`config.mk`:
```
export PLATFORM = ihp-sg13g2
export DESIGN_NAME = bcd_addsub_serial
export DESIGN_NICKNAME = d
export VERILOG_FILES = /design/src/rtl/bcd_addsub_serial.sv
export SDC_FILE = /design/constraint.sdc
export NUM_CORES = 1
export LEC_CHECK = 0
export BUFFER_PORTS_ARGS = -buffer_cell sg13g2_buf_2
export CORE_ASPECT_RATIO = 2
export CORE_MARGIN = 30
export CORE_UTILIZATION = 57
export CTS_CLUSTER_DIAMETER = 40
export DETAILED_ROUTE_END_ITERATION = 7
export HOLD_SLACK_MARGIN = 0.03
export PLACE_DENSITY = 0.88
export SLEW_MARGIN = 20
export SYNTH_ARGS = -nofsm -noshare
export SYNTH_HDL_FRONTEND = slang
export SYNTH_SLANG_ARGS = --single-unit
export TNS_END_PERCENT = 20
```
`constraint.sdc`:
```
create_clock -name clk -period 2.15 [get_ports clk]
set_input_delay 0.215 -clock clk [delete_from_list [all_inputs] [get_ports clk]]
set_output_delay 0.215 -clock clk [all_outputs]
set_load 0.01 [all_outputs]
```
`src/rtl/bcd_addsub_serial.sv`:
```
// Digit-serial BCD adder/subtractor: one decimal digit per clock, LSD first,
// with a single shared 4-bit digit adder and ten's-complement subtract.
module bcd_addsub_serial #(
  parameter int unsigned DIGITS = 4
) (
  input  logic                clk,
  input  logic                rst,
  input  logic                start,
  input  logic                op_sub,
  input  logic [4*DIGITS-1:0] a,
  input  logic [4*DIGITS-1:0] b,
  output logic                busy,
  output logic                done,
  output logic [4*DIGITS-1:0] sum,
  output logic                carry,
  output logic                err
);

  localparam int unsigned     W    = 4 * DIGITS;
  localparam int unsigned     CW   = $clog2(DIGITS) + 1;
  localparam logic [CW-1:0]   LAST = CW'(DIGITS - 1);

  typedef enum logic {IDLE, CALC} state_t;

  state_t          state_q, state_d;
  logic [CW-1:0]   cnt_q, cnt_d;
  logic [W-1:0]    a_q, a_d, b_q, b_d, res_q, res_d, sum_q, sum_d;
  logic            sub_q, sub_d, c_q, c_d;
  logic            carry_q, carry_d, err_q, err_d, done_q, done_d;
  logic [3:0]      a_dig, b_dig, bd, dig;
  logic [4:0]      t;
  logic            in_bad;

  always_comb begin
    in_bad = 1'b0;
    for (int unsigned i = 0; i < DIGITS; i++) begin
      if (a[4*i +: 4] > 4'd9 || b[4*i +: 4] > 4'd9) in_bad = 1'b1;
    end
  end

  // Shared digit slice: counter selects the operand digits for this cycle.
  always_comb begin
    a_dig = '0;
    b_dig = '0;
    for (int unsigned i = 0; i < DIGITS; i++) begin
      if (cnt_q == CW'(i)) begin
        a_dig = a_q[4*i +: 4];
        b_dig = b_q[4*i +: 4];
      end
    end
    bd  = sub_q ? (4'd9 - b_dig) : b_dig;
    t   = 5'(a_dig) + 5'(bd) + 5'(c_q);
    dig = (t > 5'd9) ? 4'(t + 5'd6) : t[3:0];
  end

  always_comb begin
    state_d = state_q;
    cnt_d   = cnt_q;
    a_d     = a_q;
    b_d     = b_q;
    sub_d   = sub_q;
    c_d     = c_q;
    res_d   = res_q;
    sum_d   = sum_q;
    carry_d = carry_q;
    err_d   = err_q;
    done_d  = 1'b0;
    case (state_q)
      IDLE: begin
        if (start) begin
          if (in_bad) begin
            done_d  = 1'b1;
            err_d   = 1'b1;
            sum_d   = '0;
            carry_d = 1'b0;
          end else begin
            a_d     = a;
            b_d     = b;
            sub_d   = op_sub;
            c_d     = op_sub;
            cnt_d   = '0;
            state_d = CALC;
          end
        end
      end
      CALC: begin
        c_d = (t > 5'd9);
        for (int unsigned i = 0; i < DIGITS; i++) begin
          if (cnt_q == CW'(i)) res_d[4*i +: 4] = dig;
        end
        if (cnt_q == LAST) begin
          state_d = IDLE;
          cnt_d   = '0;
          done_d  = 1'b1;
          err_d   = 1'b0;
          sum_d   = res_d;
          carry_d = sub_q ? ~c_d : c_d;
        end else begin
          cnt_d = cnt_q + CW'(1);
        end
      end
      default: state_d = IDLE;
    endcase
  end

  always_ff @(posedge clk or posedge rst) begin
    if (rst) begin
      state_q <= IDLE;
      cnt_q   <= '0;
      a_q     <= '0;
      b_q     <= '0;
      sub_q   <= 1'b0;
      c_q     <= 1'b0;
      res_q   <= '0;
      sum_q   <= '0;
      carry_q <= 1'b0;
      err_q   <= 1'b0;
      done_q  <= 1'b0;
    end else begin
      state_q <= state_d;
      cnt_q   <= cnt_d;
      a_q     <= a_d;
      b_q     <= b_d;
      sub_q   <= sub_d;
      c_q     <= c_d;
      res_q   <= res_d;
      sum_q   <= sum_d;
      carry_q <= carry_d;
      err_q   <= err_d;
      done_q  <= done_d;
    end
  end

  assign busy  = (state_q == CALC);
  assign done  = done_q;
  assign sum   = sum_q;
  assign carry = carry_q;
  assign err   = err_q;

endmodule

```
`ihp-sg13g2_excerpts/config.mk`:
```
# Excerpt of ihp-sg13g2/config.mk
# A value set with ?= is a default, which the design's own settings replace.
export DONT_USE_CELLS += \
sg13g2_lgcp_1 \
sg13g2_sighold \
sg13g2_slgcp_1 \
sg13g2_dfrbp_2
export CORE_MARGIN ?= 17.5
export PLACE_DENSITY ?= 0.65
export MIN_ROUTING_LAYER    ?= Metal2
export MAX_ROUTING_LAYER    ?= Metal5
```
`ihp-sg13g2_excerpts/tech.lef`:
```
# Excerpt of ihp-sg13g2/lef/sg13g2_tech.lef
LAYER Metal1
  TYPE ROUTING ;
  DIRECTION HORIZONTAL ;
  PITCH 0.42 ;
  WIDTH 0.16 ;
END Metal1
LAYER Metal2
  TYPE ROUTING ;
  DIRECTION VERTICAL ;
  PITCH 0.48 ;
  WIDTH 0.20 ;
END Metal2
LAYER Metal3
  TYPE ROUTING ;
  DIRECTION HORIZONTAL ;
  PITCH 0.42 ;
  WIDTH 0.20 ;
END Metal3
LAYER Metal4
  TYPE ROUTING ;
  DIRECTION VERTICAL ;
  PITCH 0.48 ;
  WIDTH 0.20 ;
END Metal4
LAYER Metal5
  TYPE ROUTING ;
  DIRECTION HORIZONTAL ;
  PITCH 0.42 ;
  WIDTH 0.20 ;
END Metal5
# Excerpt of ihp-sg13g2/lef/sg13g2_stdcell.lef
SITE CoreSite
  CLASS CORE ;
  SIZE 0.48 BY 3.78 ;
END CoreSite
```
`ihp-sg13g2_excerpts/setRC.tcl`:
```
# Excerpt of ihp-sg13g2/setRC.tcl
# kohm/um and pF/um, for estimates until the routed wires are extracted.
set_layer_rc -layer Metal2 -resistance 2.53519E-03 -capacitance 1.69121E-04
set_layer_rc -layer Metal3 -resistance 1.54329E-03 -capacitance 1.82832E-04
set_layer_rc -layer Metal4 -resistance 6.31424E-04 -capacitance 1.66454E-04
set_layer_rc -layer Metal5 -resistance 6.84051E-04 -capacitance 8.57431E-05
set_wire_rc -signal -resistance 2.07259E-03 -capacitance 1.73072E-04
set_wire_rc -clock -resistance 2.48603E-03 -capacitance 1.44812E-04
```
`ihp-sg13g2_excerpts/cells.lib`:
```
/* Parts of the Liberty data used for synthesis and timing (excerpt, values as in the source).
   Cells: for some kinds of gate, the type with the most instances after synthesis (run 1). It also
   covers part of the worst setup path after synthesis (run 1). Delay tables are given for some arcs
   of that path. Of an arc's conditions, only those that set its delay on the path are kept. Further
   tables are examples, with their first few index points only. Everything else is left out. */
/* ihp-sg13g2/lib/sg13g2_stdcell_typ_1p20V_25C.lib */
library (sg13g2_stdcell_typ_1p20V_25C) {
  delay_model : table_lookup;
  capacitive_load_unit (1,pf);
  leakage_power_unit : "1pW";
  time_unit : "1ns";
  voltage_unit : "1V";
  input_threshold_pct_fall : 50;
  input_threshold_pct_rise : 50;
  nom_temperature : 25;
  nom_voltage : 1.2;
  output_threshold_pct_fall : 50;
  output_threshold_pct_rise : 50;
  slew_lower_threshold_pct_fall : 20;
  slew_lower_threshold_pct_rise : 20;
  slew_upper_threshold_pct_fall : 80;
  slew_upper_threshold_pct_rise : 80;
  operating_conditions (sg13g2_stdcell_typ_1p20V_25C) {
    process : 1;
    temperature : 25;
    voltage : 1.2;
  }
  lu_table_template (TIMING_DELAY_7x7ds1) {
    variable_1 : input_net_transition;
    variable_2 : total_output_net_capacitance;
  }
  power_lut_template (passive_POWER_7x1ds1) {
    variable_1 : input_transition_time;
  }
  cell (sg13g2_a21o_1) {
    area : 12.7008;
    pin (X) {
      direction : "output";
      function : "((A1*A2)+B1)";
      timing () {
        related_pin : "A2";
        timing_sense : positive_unate;
        timing_type : combinational;
        when : "!B1";
        cell_fall (TIMING_DELAY_7x7ds1) {
          index_1 ("0.0186, 0.0966, 0.174, 0.3294, 0.6408, 1.263, 2.5074");
          index_2 ("0.001, 0.0234, 0.039, 0.0648, 0.108, 0.18, 0.3");
          values ( \
            "0.100553, 0.165033, 0.201213, 0.259171, 0.355489, 0.515701, 0.782203", \
            "0.131804, 0.196942, 0.23306, 0.291116, 0.387456, 0.548023, 0.814058", \
            "0.153553, 0.220067, 0.256482, 0.31468, 0.411171, 0.57123, 0.837844", \
            "0.18601, 0.25557, 0.292401, 0.350942, 0.447564, 0.607951, 0.87445", \
            "0.229472, 0.306266, 0.343796, 0.40263, 0.499519, 0.660145, 0.926723", \
            "0.282862, 0.371853, 0.412092, 0.472445, 0.56862, 0.728643, 0.996356", \
            "0.351107, 0.459021, 0.503041, 0.567354, 0.664991, 0.826321, 1.09324" \
          );
        }
      }
    }
    pin (A1) {
      direction : "input";
      capacitance : 0.00271758;
    }
    pin (A2) {
      direction : "input";
      capacitance : 0.00280734;
    }
    pin (B1) {
      direction : "input";
      capacitance : 0.00263163;
    }
  }
  cell (sg13g2_buf_4) {
    area : 14.5152;
    pin (X) {
      direction : "output";
      function : "A";
      timing () {
        related_pin : "A";
        timing_sense : positive_unate;
        timing_type : combinational;
        cell_fall (TIMING_DELAY_7x7ds1) {
          index_1 ("0.0186, 0.0966, 0.174, 0.3294, 0.6408, 1.263, 2.5074");
          index_2 ("0.001, 0.0936, 0.156, 0.2592, 0.432, 0.72, 1.2");
          values ( \
            "0.0624446, 0.126646, 0.162059, 0.219971, 0.3164, 0.47678, 0.744084", \
            "0.0998451, 0.165055, 0.200625, 0.258456, 0.354944, 0.515315, 0.782426", \
            "0.124525, 0.191821, 0.227359, 0.285247, 0.381483, 0.541902, 0.809068", \
            "0.159644, 0.231784, 0.267445, 0.325087, 0.421314, 0.581694, 0.848629", \
            "0.206049, 0.287523, 0.324136, 0.381138, 0.476863, 0.636349, 0.903047", \
            "0.260422, 0.356317, 0.393672, 0.451581, 0.546171, 0.704788, 0.970741", \
            "0.316414, 0.433542, 0.476436, 0.536923, 0.632485, 0.792146, 1.05667" \
          );
        }
      }
    }
    pin (A) {
      direction : "input";
      capacitance : 0.00370215;
    }
  }
  cell (sg13g2_dfrbpq_1) {
    area : 48.9888;
    cell_leakage_power : 510.516;
    pin (Q) {
      direction : "output";
      function : "IQ";
    }
    pin (CLK) {
      direction : "input";
      capacitance : 0.00276968;
      internal_power () {
        rise_power (passive_POWER_7x1ds1) {
          index_1 ("0.0186, 0.0966");
          values ( \
            "0.0110468, 0.0106605" \
          );
        }
      }
    }
    pin (D) {
      direction : "input";
      capacitance : 0.00141962;
    }
    pin (RESET_B) {
      direction : "input";
      capacitance : 0.00508666;
    }
    ff (IQ,IQN) {
      clear : "RESET_B'";
      clocked_on : "CLK";
      next_state : "D";
    }
  }
  cell (sg13g2_mux2_1) {
    area : 18.144;
    cell_leakage_power : 246.339;
    pin (X) {
      direction : "output";
      function : "(!S*A0)+(S*A1)";
      timing () {
        related_pin : "A1";
        timing_sense : positive_unate;
        timing_type : combinational;
        cell_fall (TIMING_DELAY_7x7ds1) {
          index_1 ("0.0186, 0.0966, 0.174, 0.3294, 0.6408, 1.263, 2.5074");
          index_2 ("0.001, 0.0234, 0.039, 0.0648, 0.108, 0.18, 0.3");
          values ( \
            "0.0969935, 0.171768, 0.209285, 0.267736, 0.364094, 0.52397, 0.790293", \
            "0.128675, 0.204437, 0.242149, 0.300674, 0.397011, 0.557194, 0.823168", \
            "0.152699, 0.230586, 0.268573, 0.327502, 0.423945, 0.58401, 0.850178", \
            "0.188545, 0.271794, 0.310339, 0.370033, 0.467021, 0.627078, 0.893433", \
            "0.239042, 0.332715, 0.372456, 0.432614, 0.529993, 0.690466, 0.957403", \
            "0.306832, 0.41617, 0.459313, 0.521213, 0.618894, 0.779639, 1.04617", \
            "0.400154, 0.532625, 0.581955, 0.649399, 0.748703, 0.910653, 1.17651" \
          );
        }
      }
    }
    pin (A0) {
      direction : "input";
      capacitance : 0.00278055;
    }
    pin (A1) {
      direction : "input";
      capacitance : 0.00288461;
    }
    pin (S) {
      direction : "input";
      capacitance : 0.00505031;
    }
  }
  cell (sg13g2_o21ai_1) {
    area : 9.072;
    cell_leakage_power : 126.64;
    pin (Y) {
      direction : "output";
      function : "!((A1+A2)*B1)";
    }
    pin (A1) {
      direction : "input";
      capacitance : 0.00337155;
    }
    pin (A2) {
      direction : "input";
      capacitance : 0.0033406;
    }
    pin (B1) {
      direction : "input";
      capacitance : 0.00320963;
    }
  }
}
```
The excerpt's cells in the synthesized netlist (run 1)

Cells by type:

| cell type        | number | area (µm²) |
|---|---|---|
| dfrbpq_1         | 69     | 3380.2 |
| mux2_1           | 42     | 762.0 |
| o21ai_1          | 39     | 353.8 |
| a21o_1           | 7      | 88.9 |
| buf_4            | 3      | 43.5 |
| other types (30) | 180    | 1970.3 |
| all cells        | 340    | 6598.9 |

Slew, load and delay along the worst setup path after synthesis (run 1)

OpenSTA, ideal clock, no wires.

Path type: register to register
Clock arrival at the launching flip-flop: 0.0000 ns

Arc by arc:

| cell type | timing arc | edge in and out | slew at the input (ns) | output load (pF) | arc delay (ns) | output arrival (ns) |
|---|---|---|---|---|---|---|
| dfrbpq_1  | CLK -> Q   | rise -> rise    | 0.0000                 | 0.0173           | 0.1948         | 0.1948 |
| buf_16    | A -> X     | rise -> rise    | 0.0798                 | 0.0385           | 0.0931         | 0.2879 |
| mux4_1    | S0 -> X    | rise -> fall    | 0.0263                 | 0.0137           | 0.2446         | 0.5325 |
| a21o_1    | A2 -> X    | fall -> fall    | 0.0712                 | 0.0059           | 0.1358         | 0.6683 |
| a221oi_1  | B2 -> Y    | fall -> rise    | 0.0363                 | 0.0192           | 0.2763         | 0.9446 |
| a21o_1    | A2 -> X    | rise -> rise    | 0.3048                 | 0.0031           | 0.1799         | 1.1245 |
| a221oi_1  | B2 -> Y    | rise -> fall    | 0.0344                 | 0.0066           | 0.0800         | 1.2045 |
| buf_4     | A -> X     | fall -> fall    | 0.0892                 | 0.0308           | 0.1173         | 1.3218 |
| nor4_1    | A -> Y     | fall -> rise    | 0.0400                 | 0.0029           | 0.1459         | 1.4676 |
| a221oi_1  | C1 -> Y    | rise -> fall    | 0.1150                 | 0.0083           | 0.0790         | 1.5467 |
| xnor2_1   | A -> Y     | fall -> fall    | 0.1262                 | 0.0112           | 0.1597         | 1.7064 |
| mux2_1    | A1 -> X    | fall -> fall    | 0.0978                 | 0.0014           | 0.1305         | 1.8368 |

Data arrival time: 1.8368 ns
Data required time: 2.0276 ns
Slack: 0.1908 ns

==> flow_summary.json, run 1 <==
{
  "status": "complete, but fails checks",
  "failed_checks": "max-fanout violations",
  "place_inst": 421,
  "diodes": 0,
  "portBuffers": 55,
  "grt_pass1_wl_um": 21700,
  "ios": 56,
  "cp_max_fo": 8,
  "drtIter0Drc": 281,
  "r2r_cells": 11,
  "clockRootBuffer": "buf_8",
  "r2r_slack_ps": 70,
  "clockBufferDepth": 2,
  "min_period_ps": 2080,
  "syn_area_per_cell_um2": 19.4,
  "drc": 0,
  "netlist_area_um2": 6600,
  "max_cap_violations": 0,
  "routed_wl_um": 14800,
  "end_kind": "flop",
  "syn_inst": 340,
  "grt_max_degree": 17,
  "syn-num-nets": 376,
  "critPathLaunchType": "flop",
  "clk_latency_ps": 290,
  "dr.pass1.iters": 4,
  "combPwrFrac": 0.343,
  "gr-total-overflow": 0,
  "core_area_um2": 11500,
  "holdWs_ps": 111,
  "yosys_warnings": 1,
  "fillers": 477,
  "hold_class": "input port to flop",
  "slew_headroom": 0.808,
  "r2r-end": "sum[13]$_DFFE_PP0P_",
  "final_cells": 461,
  "p_leak_nw": 277,
  "viasPerCell": 6.90,
  "fin_util": 0.711,
  "fin_skew_ps": 7.43,
  "vias": 3180,
  "die_area_um2": 28900,
  "clock_sinks": 69,
  "ys_seq_elements": 69,
  "crit_required_ps": 2320,
  "fmax_mhz": 480,
  "p_total_mw": 6.25,
  "tritoncts": "built",
  "ys_types": 35,
  "min_path_cells": 2,
  "p_sw_mw": 1.80,
  "fin_crit_sh": 0.969,
  "layout.nets": 488,
  "hold_viol": 0,
  "dp_hpwl_um": 11600,
  "p_seq_frac": 0.403,
  "path_clk_slew_ps": 30,
  "fp-row-count": 40,
  "grtUsageTotal": 0.0710,
  "gp_congestion": 0.521,
  "htree_levels": 4,
  "detail-route-antenna-nets": 0,
  "tap_cells": 0,
  "startpoint": "cnt_q[0]$_DFFE_PP0P_",
  "pwr-share-clk": 0.254,
  "path_class": "flop to flop",
  "drv_fanout": 1,
  "start_util": 0.575,
  "area_delta_synth_final_pct": 23.6,
  "synth_ff_type": "dfrbpq_1",
  "internal_power_mw": 4.45,
  "tightest_slew_ps": 482,
  "cp-endpoint": "sum[13]$_DFFE_PP0P_",
  "antenna_found_initial": 0,
  "p_per_area_nw_per_um2": 766,
  "drive_above_1_share": 0.195,
  "die_height_um": 212,
  "drv_slew": 0,
  "swShare": 0.288,
  "synth_seq_area_share": 0.512,
  "grt_pass1_vias": 2977,
  "r2r-start": "cnt_q[0]$_DFFE_PP0P_",
  "irDropWorstVdd_mv": 8.47,
  "fin_setup_tns_ps": 0,
  "cts_buffers": 17,
  "setup_violations": 0,
  "die-width_um": 136,
  "worstPathArrival_ps": 2260,
  "wl_per_cell_um": 32.1
}
## kinds of logic (layout without fill, tap and decap cells)
| kind of cell | count (synthesis) | after routing | share of synthesized area |
|---|---|---|---|
| compound gates | 67 | 67 | 0.102 |
| flops | 69 | 69 | 0.512 |
| buf+inv | 42 | 163 | 0.0555 |
| xor+xnor | 15 | 15 | 0.0330 |
| mux | 52 | 52 | 0.170 |
| simple gates | 95 | 95 | 0.127 |
## synthesized netlist by cell type, types with 4 or more instances
library cell	instances	share of area
mux2_1	42	0.12
nor2b_1	5	0.0069
inv_1	22	0.018
o21ai_1	39	0.054
buf_1	9	0.0099
nand2_1	22	0.024
a221oi_1	5	0.011
xor2_1	4	0.0088
a21oi_1	12	0.016
nand3_1	15	0.021
mux4_1	9	0.052
dfrbpq_1	69	0.51
xnor2_1	11	0.024
and2_1	6	0.0082
nor2_1	17	0.019
nor3_1	11	0.015
nand4_1	7	0.012
a21o_1	7	0.013
## metal layers
| metal | GRT usage | routed length, um |
|---|---|---|
| Metal4 | 0.0114 | 1710 |
| Metal3 | 0.0841 | 5040 |
| Metal5 | 0 | 6 |
| Metal2 | 0.202 | 8060 |
## layout make-up
class                   instances  area, um^2  area share
clock buffers                  17         749      0.0919
inverters                      24         140      0.0171
repair buffers                111         969       0.119
flip-flops and latches         69        3380       0.415
multi-input cells             229        2850       0.350
clock inverters                11        59.9     0.00734
## power by group through the flow
stage / clock [mW] / sequential, mW / combinational, mW
6_report: 1.59 / 2.52 / 2.14
5_1_grt: 1.66 / 2.55 / 2.32
4_1_cts: 1.61 / 2.51 / 2.00
3_5_place_dp: 0 / 2.52 / 1.98
3_3_place_gp: 0 / 2.50 / 1.89
2_1_floorplan: 0 / 2.46 / 1.48
## sequential cells by signal, indices dropped and copies added, names as in the netlist
register  cells
a_q          16
b_q          16
sum          16
res_q        12
cnt_q         3
busy          1
c_q           1
carry         1
done          1
err           1
sub_q         1
## metrics by stage
| stage | cell area, um^2 | worst slack (ps) |
|---|---|---|
| 2_1_floorplan | 6600 | 191 |
| 3_3_place_gp | 7220 | 154 |
| 3_5_place_dp | 7220 | 29.9 |
| 4_1_cts | 8030 | 26.6 |
| 5_1_grt | 8150 | -66.4 |
| 6_report | 8150 | 66.1 |
## cells in the final DEF, fill, tap and decap left out, types with 2 or more instances in the layout
| master | count |
|---|---|
| a21o_1 | 7 |
| nor3_1 | 11 |
| nor2_1 | 17 |
| nand4_1 | 7 |
| buf_2 | 59 |
| buf_16 | 16 |
| o21ai_1 | 39 |
| a21oi_1 | 12 |
| nand2_1 | 22 |
| buf_1 | 48 |
| dfrbpq_2 | 2 |
| mux4_1 | 9 |
| nand3_1 | 15 |
| and2_1 | 6 |
| mux2_1 | 42 |
| nor4_1 | 2 |
| nand2b_1 | 2 |
| and3_1 | 3 |
| inv_2 | 2 |
| a22oi_1 | 3 |
| nor2b_1 | 5 |
| a221oi_1 | 5 |
| buf_8 | 4 |
| inv_1 | 32 |
| xor2_1 | 4 |
| dfrbpq_1 | 67 |
| xnor2_1 | 11 |
## worst max-delay path: stages (launching register included)
cell	delay, ps
dfrbpq_2	200
buf_8	100
mux4_1	250
nand3_1	160
a21o_1	150
a21o_1	110
a221oi_1	230
buf_2	160
o21ai_1	50
a221oi_1	200
xnor2_1	200
a21o_1	160
## repair_timing
| action | CTS | global route |
|---|---|---|
| setup endpoints to repair | 1 | 13 |
| gates resized for setup | 1 | 9 |
| hold buffers | 0 | 0 |
| setup buffers | 0 | 12 |
| pin swaps | 1 | 6 |
## worst min-delay path by stage
stage,from,end,slack [ps]
3_3_place_gp,res_q[3]$_DFFE_PP0P_,res_q[3]$_DFFE_PP0P_,270
6_report,a[8],a_q[8]$_DFFE_PP0P_,110
4_1_cts,a[12],a_q[12]$_DFFE_PP0P_,90
3_5_place_dp,sum[4]$_DFFE_PP0P_,sum[4]$_DFFE_PP0P_,280
2_1_floorplan,res_q[2]$_DFFE_PP0P_,res_q[2]$_DFFE_PP0P_,260
5_1_grt,a[12],a_q[12]$_DFFE_PP0P_,90
Note: power is estimated with default switching activity, not from simulation.
==> run 2, diff against run 1 <==
==> constraint.sdc (replaced) <==
create_clock -name clk -period 2.15 [get_ports clk]
set_input_delay 0.43 -clock clk [delete_from_list [all_inputs] [get_ports clk]]
set_output_delay 0.43 -clock clk [all_outputs]
set_load 0.01 [all_outputs]
==> run 2 against run 1 <==
The run ends with max-fanout violations, negative setup slack unresolved. Total power up 0.92%. Die area unchanged. Setup slack worse by 66 ps. Critical path depth up 2. First-iteration DRC count up 17%. Clock skew down 3.5 ps. Via count up 2.5%. Clock power about the same. Hold slack better by 180 ps.
==> flow_summary.json, run 2 (synthesis gave the netlist of run 1 again) <==
{
  "hold_path_startpoint": "res_q[11]$_DFFE_PP0P_",
  "postCtsHoldBufs": 0,
  "htree_levels": 4,
  "drc": 0,
  "p_total_mw": 6.30,
  "vias": 3261,
  "p_leak_nw": 280,
  "drv_slew": 0,
  "routed_wl_um": 15400,
  "layout_common_cells": "dfrbpq_1, buf_2, buf_1",
  "fin_crit_sh": 1.00,
  "min_period_ps": 2150,
  "failed_checks": "max-fanout violations, negative setup slack",
  "hold_viol": 0,
  "detail-route-antenna-nets": 0,
  "die_height_um": 212,
  "tritoncts": "built",
  "place_inst": 423,
  "clk_latency_ps": 290,
  "rsz0062_at_grt": "yes",
  "cp_max_fo": 6,
  "fp-row-count": 40,
  "die_area_um2": 28900,
  "antenna_found_initial": 0,
  "drv_fanout": 1,
  "clock_sinks": 69,
  "final_cells": 461,
  "grt_max_degree": 17,
  "tap_cells": 0,
  "tightest_slew_ps": 474,
  "metal2_length_um": 8140,
  "worstPathArrival_ps": 2300,
  "end_kind": "flop",
  "fmax_mhz": 465,
  "gp_congestion": 0.525,
  "wl_per_cell_um": 33.4,
  "grt_pass1_wl_um": 22400,
  "viasPerCell": 7.07,
  "status": "complete, but fails checks",
  "layout_commonest_cell": "dfrbpq_1",
  "dr.pass1.iters": 4,
  "p_per_area_nw_per_um2": 774,
  "clockBufferDepth": 2,
  "clockRootBuffer": "buf_8",
  "path_clk_slew_ps": 30,
  "path_class": "flop to flop",
  "critPathLaunchType": "flop",
  "cts_buffers": 17,
  "dp_hpwl_um": 11300,
  "area_delta_synth_final_pct": 23.4,
  "die-width_um": 136,
  "setup_violations": 1,
  "drtIter0Drc": 328,
  "start_util": 0.575,
  "wl_metal4_um": 2180,
  "hold_class": "flop to flop",
  "startpoint": "cnt_q[0]$_DFFE_PP0P_",
  "portBuffers": 55,
  "pre_cts_ws_ps": 49.3,
  "fin_skew_ps": 3.97,
  "max_cap_violations": 0,
  "r2r-start": "cnt_q[0]$_DFFE_PP0P_",
  "core_area_um2": 11500,
  "metal3_length_um": 5060,
  "holdWs_ps": 291,
  "grt_pass1_vias": 2995,
  "layout.nets": 488,
  "irDropWorstVdd_mv": 7.49,
  "grtUsageTotal": 0.0741,
  "slew_headroom": 0.811,
  "ios": 56,
  "diodes": 0,
  "setup_ws_ps": -0.0229,
  "crit_required_ps": 2300,
  "gr-total-overflow": 0,
  "drive_above_1_share": 0.204
}
==> run 2: area by class of cell <==
| type | instances | area [um^2] |
|---|---|---|
| timing repair buffer | 111 | 940 |
| clock buffer | 17 | 749 |
| clock inverter | 11 | 59.9 |
| inverter | 24 | 140 |
| sequential | 69 | 3380 |
| fill | 465 | 3330 |
| multi-input combinational | 229 | 2870 |
==> run 2: what timing repair did <==
action | 4_1_cts | 5_1_grt
gates resized for setup | 2 | 7
gates cloned | 0 | 0
pin swaps | 4 | 14
hold endpoints to repair | 0 | 0
setup endpoints to repair | 8 | 13
setup buffers | 2 | 8
==> run 2: path summary, 6_finish.rpt <==
check / slack (ps) / cells past startpoint / to
setup / recovery: -0.02 / 13 / res_q[11]$_DFFE_PP0P_
hold / removal: 290 / 2 / sum[11]$_DFFE_PP0P_
setup reg to reg: -0.02 / 13 / res_q[11]$_DFFE_PP0P_
hold reg to reg: 290 / 2 / sum[11]$_DFFE_PP0P_
max in group asynchronous: 1100 / 4 / cnt_q[2]$_DFFE_PP0P_
min in group asynchronous: 470 / 2 / b_q[3]$_DFFE_PP0P_
==> run 2: power breakdown <==
part	total [mW]	internal, mW	switching [mW]
sequential	2.51	2.31	0.195
clock	1.59	1.13	0.461
combinational	2.21	1.01	1.20
total	6.30	4.45	1.86
==> run 2: metrics by stage <==
stage                     TNS (ps)  instance area, um^2   util
after global routing          -765                 8140  0.710
after CTS                        0                 8050  0.702
after detailed placement         0                 7220  0.629
final                      -0.0229                 8140  0.710
after global placement           0                 7220  0.629
after floorplan                  0                 6600      -
==> run 2: layer usage <==
layer   share of wire  track usage
Metal5        0.00071            0
Metal4           0.14       0.0125
Metal2           0.53        0.216
Metal3           0.33       0.0830
==> run 2: critical path, stage by stage, from the launching register on <==
cell      delay (ps)
dfrbpq_2         210
mux4_1           290
xnor2_1          140
a221oi_1         180
buf_2            150
buf_1             90
and3_1           130
a221oi_1          60
buf_2            130
buf_1            120
xnor2_1          130
a221oi_1         170
buf_2            140
a21oi_1           70
==> run 3, diff against run 2 <==
--- a/config.mk
+++ b/config.mk
@@ -5,14 +5,15 @@
 export SDC_FILE = /design/constraint.sdc
 export NUM_CORES = 1
 export LEC_CHECK = 0
-export BUFFER_PORTS_ARGS = -buffer_cell sg13g2_buf_2
+export ABC_AREA = 1
 export CORE_ASPECT_RATIO = 2
 export CORE_MARGIN = 30
-export CORE_UTILIZATION = 57
+export CORE_UTILIZATION = 60
 export CTS_CLUSTER_DIAMETER = 40
 export DETAILED_ROUTE_END_ITERATION = 7
+export DONT_BUFFER_PORTS = 1
 export HOLD_SLACK_MARGIN = 0.03
-export PLACE_DENSITY = 0.88
+export PLACE_DENSITY = 0.86
 export SLEW_MARGIN = 20
 export SYNTH_ARGS = -nofsm -noshare
 export SYNTH_HDL_FRONTEND = slang
==> constraint.sdc (replaced) <==
create_clock -name clk -period 2.2 [get_ports clk]
set_input_delay 0.44 -clock clk [delete_from_list [all_inputs] [get_ports clk]]
set_output_delay 0.44 -clock clk [all_outputs]
set_load 0.01 [all_outputs]
==> run 3 against run 2 <==
The run ends with max-fanout violations unresolved. Fmax rose by 5.9%. First-iteration DRC count fell by 21%. Routed wire length fell by 21%. Largest power group unchanged. Highest routed layer is now Metal4.
==> flow_summary.json, run 3 <==
{
  "synthMuxAreaShare": 0.0477,
  "antenna_found_initial": 0,
  "syn_inst": 377,
  "r2r_slack_ps": 170,
  "drv_slew": 0,
  "grt_pass1_vias": 2624,
  "r2r_cells": 19,
  "worstPathArrival_ps": 2200,
  "pwr-share-clk": 0.280,
  "cp_max_fo": 6,
  "path_clk_slew_ps": 30,
  "tap_cells": 0,
  "yosysTopAreaCell": "dfrbpq_1",
  "netlist_top_cells_count": "dfrbpq_1, nand2_1, o21ai_1",
  "failed_checks": "max-fanout violations",
  "crit_required_ps": 2370,
  "syn-num-nets": 413,
  "irDropWorstVdd_mv": 7.65,
  "yosysMostFrequentCell": "dfrbpq_1",
  "fin_util": 0.727,
  "synth-simple-area-share": 0.180,
  "synth-compound-area-share": 0.137,
  "wl_per_cell_um": 28.0,
  "detail-route-antenna-nets": 0,
  "r2r-start": "cnt_q[0]$_DFFE_PP0P_",
  "swShare": 0.288,
  "min_period_ps": 2030,
  "viasPerCell": 6.39,
  "portBuffers": 0,
  "postCtsHoldBufs": 0,
  "clk_latency_ps": 290,
  "grtUsageTotal": 0.0637,
  "cts_buffers": 17,
  "hold_viol": 0,
  "ys_types": 27,
  "layout_common_cells": "dfrbpq_1, nand2_1, inv_1",
  "final_area_um2": 7170,
  "start_util": 0.617,
  "hold_class": "input port to flop",
  "drv_fanout": 1,
  "clockRootBuffer": "buf_8",
  "gp_congestion": 0.516,
  "area_delta_synth_final_pct": 17.8,
  "dr.pass1.iters": 5,
  "r2r-end": "sum[6]$_DFFE_PP0P_",
  "htree_levels": 4,
  "internal_power_mw": 3.88,
  "p_seq_frac": 0.442,
  "syn_area_per_cell_um2": 16.2,
  "synth_ff_type": "dfrbpq_1",
  "critPathLaunchType": "flop",
  "ios": 56,
  "crit_top_cell": "nand2_2",
  "die_height_um": 202,
  "synth_comb_area_leader": "simple AND/OR/NAND/NOR gates",
  "diodes": 0,
  "max_cap_violations": 0,
  "clockBufferDepth": 2,
  "layout.nets": 464,
  "slowest_stage": "dfrbpq_2",
  "cpPeakStageDelay_ps": 210,
  "clock_sinks": 69,
  "end_kind": "flop",
  "p_sw_mw": 1.57,
  "drc": 0,
  "status": "complete, but fails checks",
  "synth_area_leaders": "dfrbpq_1, nand2_1, o21ai_1, mux2_1, a21oi_1",
  "p_leak_nw": 223,
  "fin_crit_sh": 0.923,
  "placed_area_um2": 6270,
  "die_area_um2": 26600,
  "ys_seq_elements": 69,
  "cp-endpoint": "sum[6]$_DFFE_PP0P_",
  "path_class": "flop to flop",
  "synth_xor_area_frac": 0.0191,
  "fmax_mhz": 493,
  "startpoint": "cnt_q[0]$_DFFE_PP0P_",
  "vias": 2791,
  "tightest_slew_ps": 319,
  "slew_headroom": 0.873,
  "die-width_um": 131,
  "dp_hpwl_um": 9600,
  "synth_top_cell_area_share": 0.555,
  "routed_wl_um": 12200,
  "setup_violations": 0,
  "netlist_area_um2": 6090,
  "worstPathCellList": "nor2_2, nand2_2, o21ai_1, nor2_1, nand2_2, nand2_2, xnor2_1, xnor2_1, nand2_1, buf_1, nand3_1, nand2_1, nand2_2, nand2_2, nand2_2, nand2_2, nand3_1, nand3_1, nand2_1",
  "drive_above_1_share": 0.108,
  "fp-row-count": 37,
  "holdWs_ps": 268,
  "grt_pass1_wl_um": 18300,
  "combPwrFrac": 0.278,
  "drtIter0Drc": 259,
  "layout_commonest_cell": "dfrbpq_1",
  "synth_seq_area_share": 0.555,
  "p_per_area_nw_per_um2": 759,
  "gr-total-overflow": 0,
  "fin_skew_ps": 5.90,
  "tritoncts": "built",
  "yosys_warnings": 1,
  "grt_max_degree": 17,
  "core_area_um2": 9870
}
## run 3: cell count changes in the layout (fill, tap and decap cells not counted), moves of 6 or more
| cell | delta |
|---|---|
| nand2_2 | +11 |
| nand4_1 | -6 |
| nor3_1 | -9 |
| mux4_1 | -9 |
| buf_1 | -7 |
| buf_2 | -62 |
| nand2_1 | +43 |
| o21ai_1 | +9 |
| inv_1 | +25 |
| mux2_1 | -26 |
| a21oi_1 | +19 |
## run 3: routing by layer
metal | track usage | vias to the layer above | routed length, um | part of all wire
Metal1 | - | 1400 | - | -
Metal2 | 0.192 | 1223 | 6980 | 0.57
Metal3 | 0.0763 | 168 | 4150 | 0.34
Metal4 | 0 | 0 | 1100 | 0.090
Metal5 | 0 | - | 0 | 0
## run 3: what timing repair did
action,in CTS,in global routing
resized for setup,0,5
setup buffers,0,11
setup endpoints to repair,0,21
## run 3: logic make-up after synthesis
| kind of cell | count (synthesis) |
|---|---|
| flops | 69 |
| compound gates | 89 |
| mux | 16 |
| simple gates | 133 |
| xor+xnor | 8 |
| buf+inv | 62 |
## run 3: per-stage QoR
step / total power [mW] / instances / setup WS, ps / setup TNS [ps]
CTS: 5.39 / 426 / 123 / 0
global route: 5.72 / 437 / -12.8 / -30.7
global placement: 3.77 / 398 / 240 / 0
finish: 5.45 / 437 / 170 / 0
floorplan: 3.45 / 377 / 348 / 0
detailed placement: 3.84 / 398 / 137 / 0
## run 3: worst max-delay path, delay by kind of cell (launching register included)
kind | cells | cell delay, ps
AND/OR/NAND/NOR | 15 | 1120
buffers and inverters | 1 | 80
flip-flops | 1 | 210
AO/OA/AOI/OAI | 1 | 180
XOR/XNOR | 2 | 300
## run 3: how the worst min path moves through the flow
stage          cells past startpoint  slack [ps]             endpoint                start
3_5_place_dp                       2         280   b_q[9]$_DFFE_PP0P_   b_q[9]$_DFFE_PP0P_
6_report                           2         270   a_q[4]$_DFFE_PP0P_                 a[4]
5_1_grt                            2         250   a_q[4]$_DFFE_PP0P_                 a[4]
2_1_floorplan                      2         270   a_q[1]$_DFFE_PP0P_   a_q[1]$_DFFE_PP0P_
4_1_cts                            2         250   a_q[6]$_DFFE_PP0P_                 a[6]
3_3_place_gp                       2         280  a_q[15]$_DFFE_PP0P_  a_q[15]$_DFFE_PP0P_
## run 3: layout make-up
| class | instances | area [um^2] |
|---|---|---|
| Fill cell | 429 | 2690 |
| Sequential cell | 69 | 3380 |
| Inverter | 51 | 294 |
| Clock buffer | 17 | 749 |
| Timing Repair Buffer | 43 | 341 |
| Multi-Input combinational cell | 246 | 2350 |
| Clock inverter | 11 | 59.9 |
## run 3: power by group through the flow
stage / Combinational (mW) / Clock (mW) / Sequential, mW
after detailed placement: 1.41 / 0 / 2.43
after floorplan: 1.09 / 0 / 2.36
after global placement: 1.34 / 0 / 2.42
after global routing: 1.68 / 1.60 / 2.44
after CTS: 1.43 / 1.54 / 2.42
final: 1.52 / 1.53 / 2.40
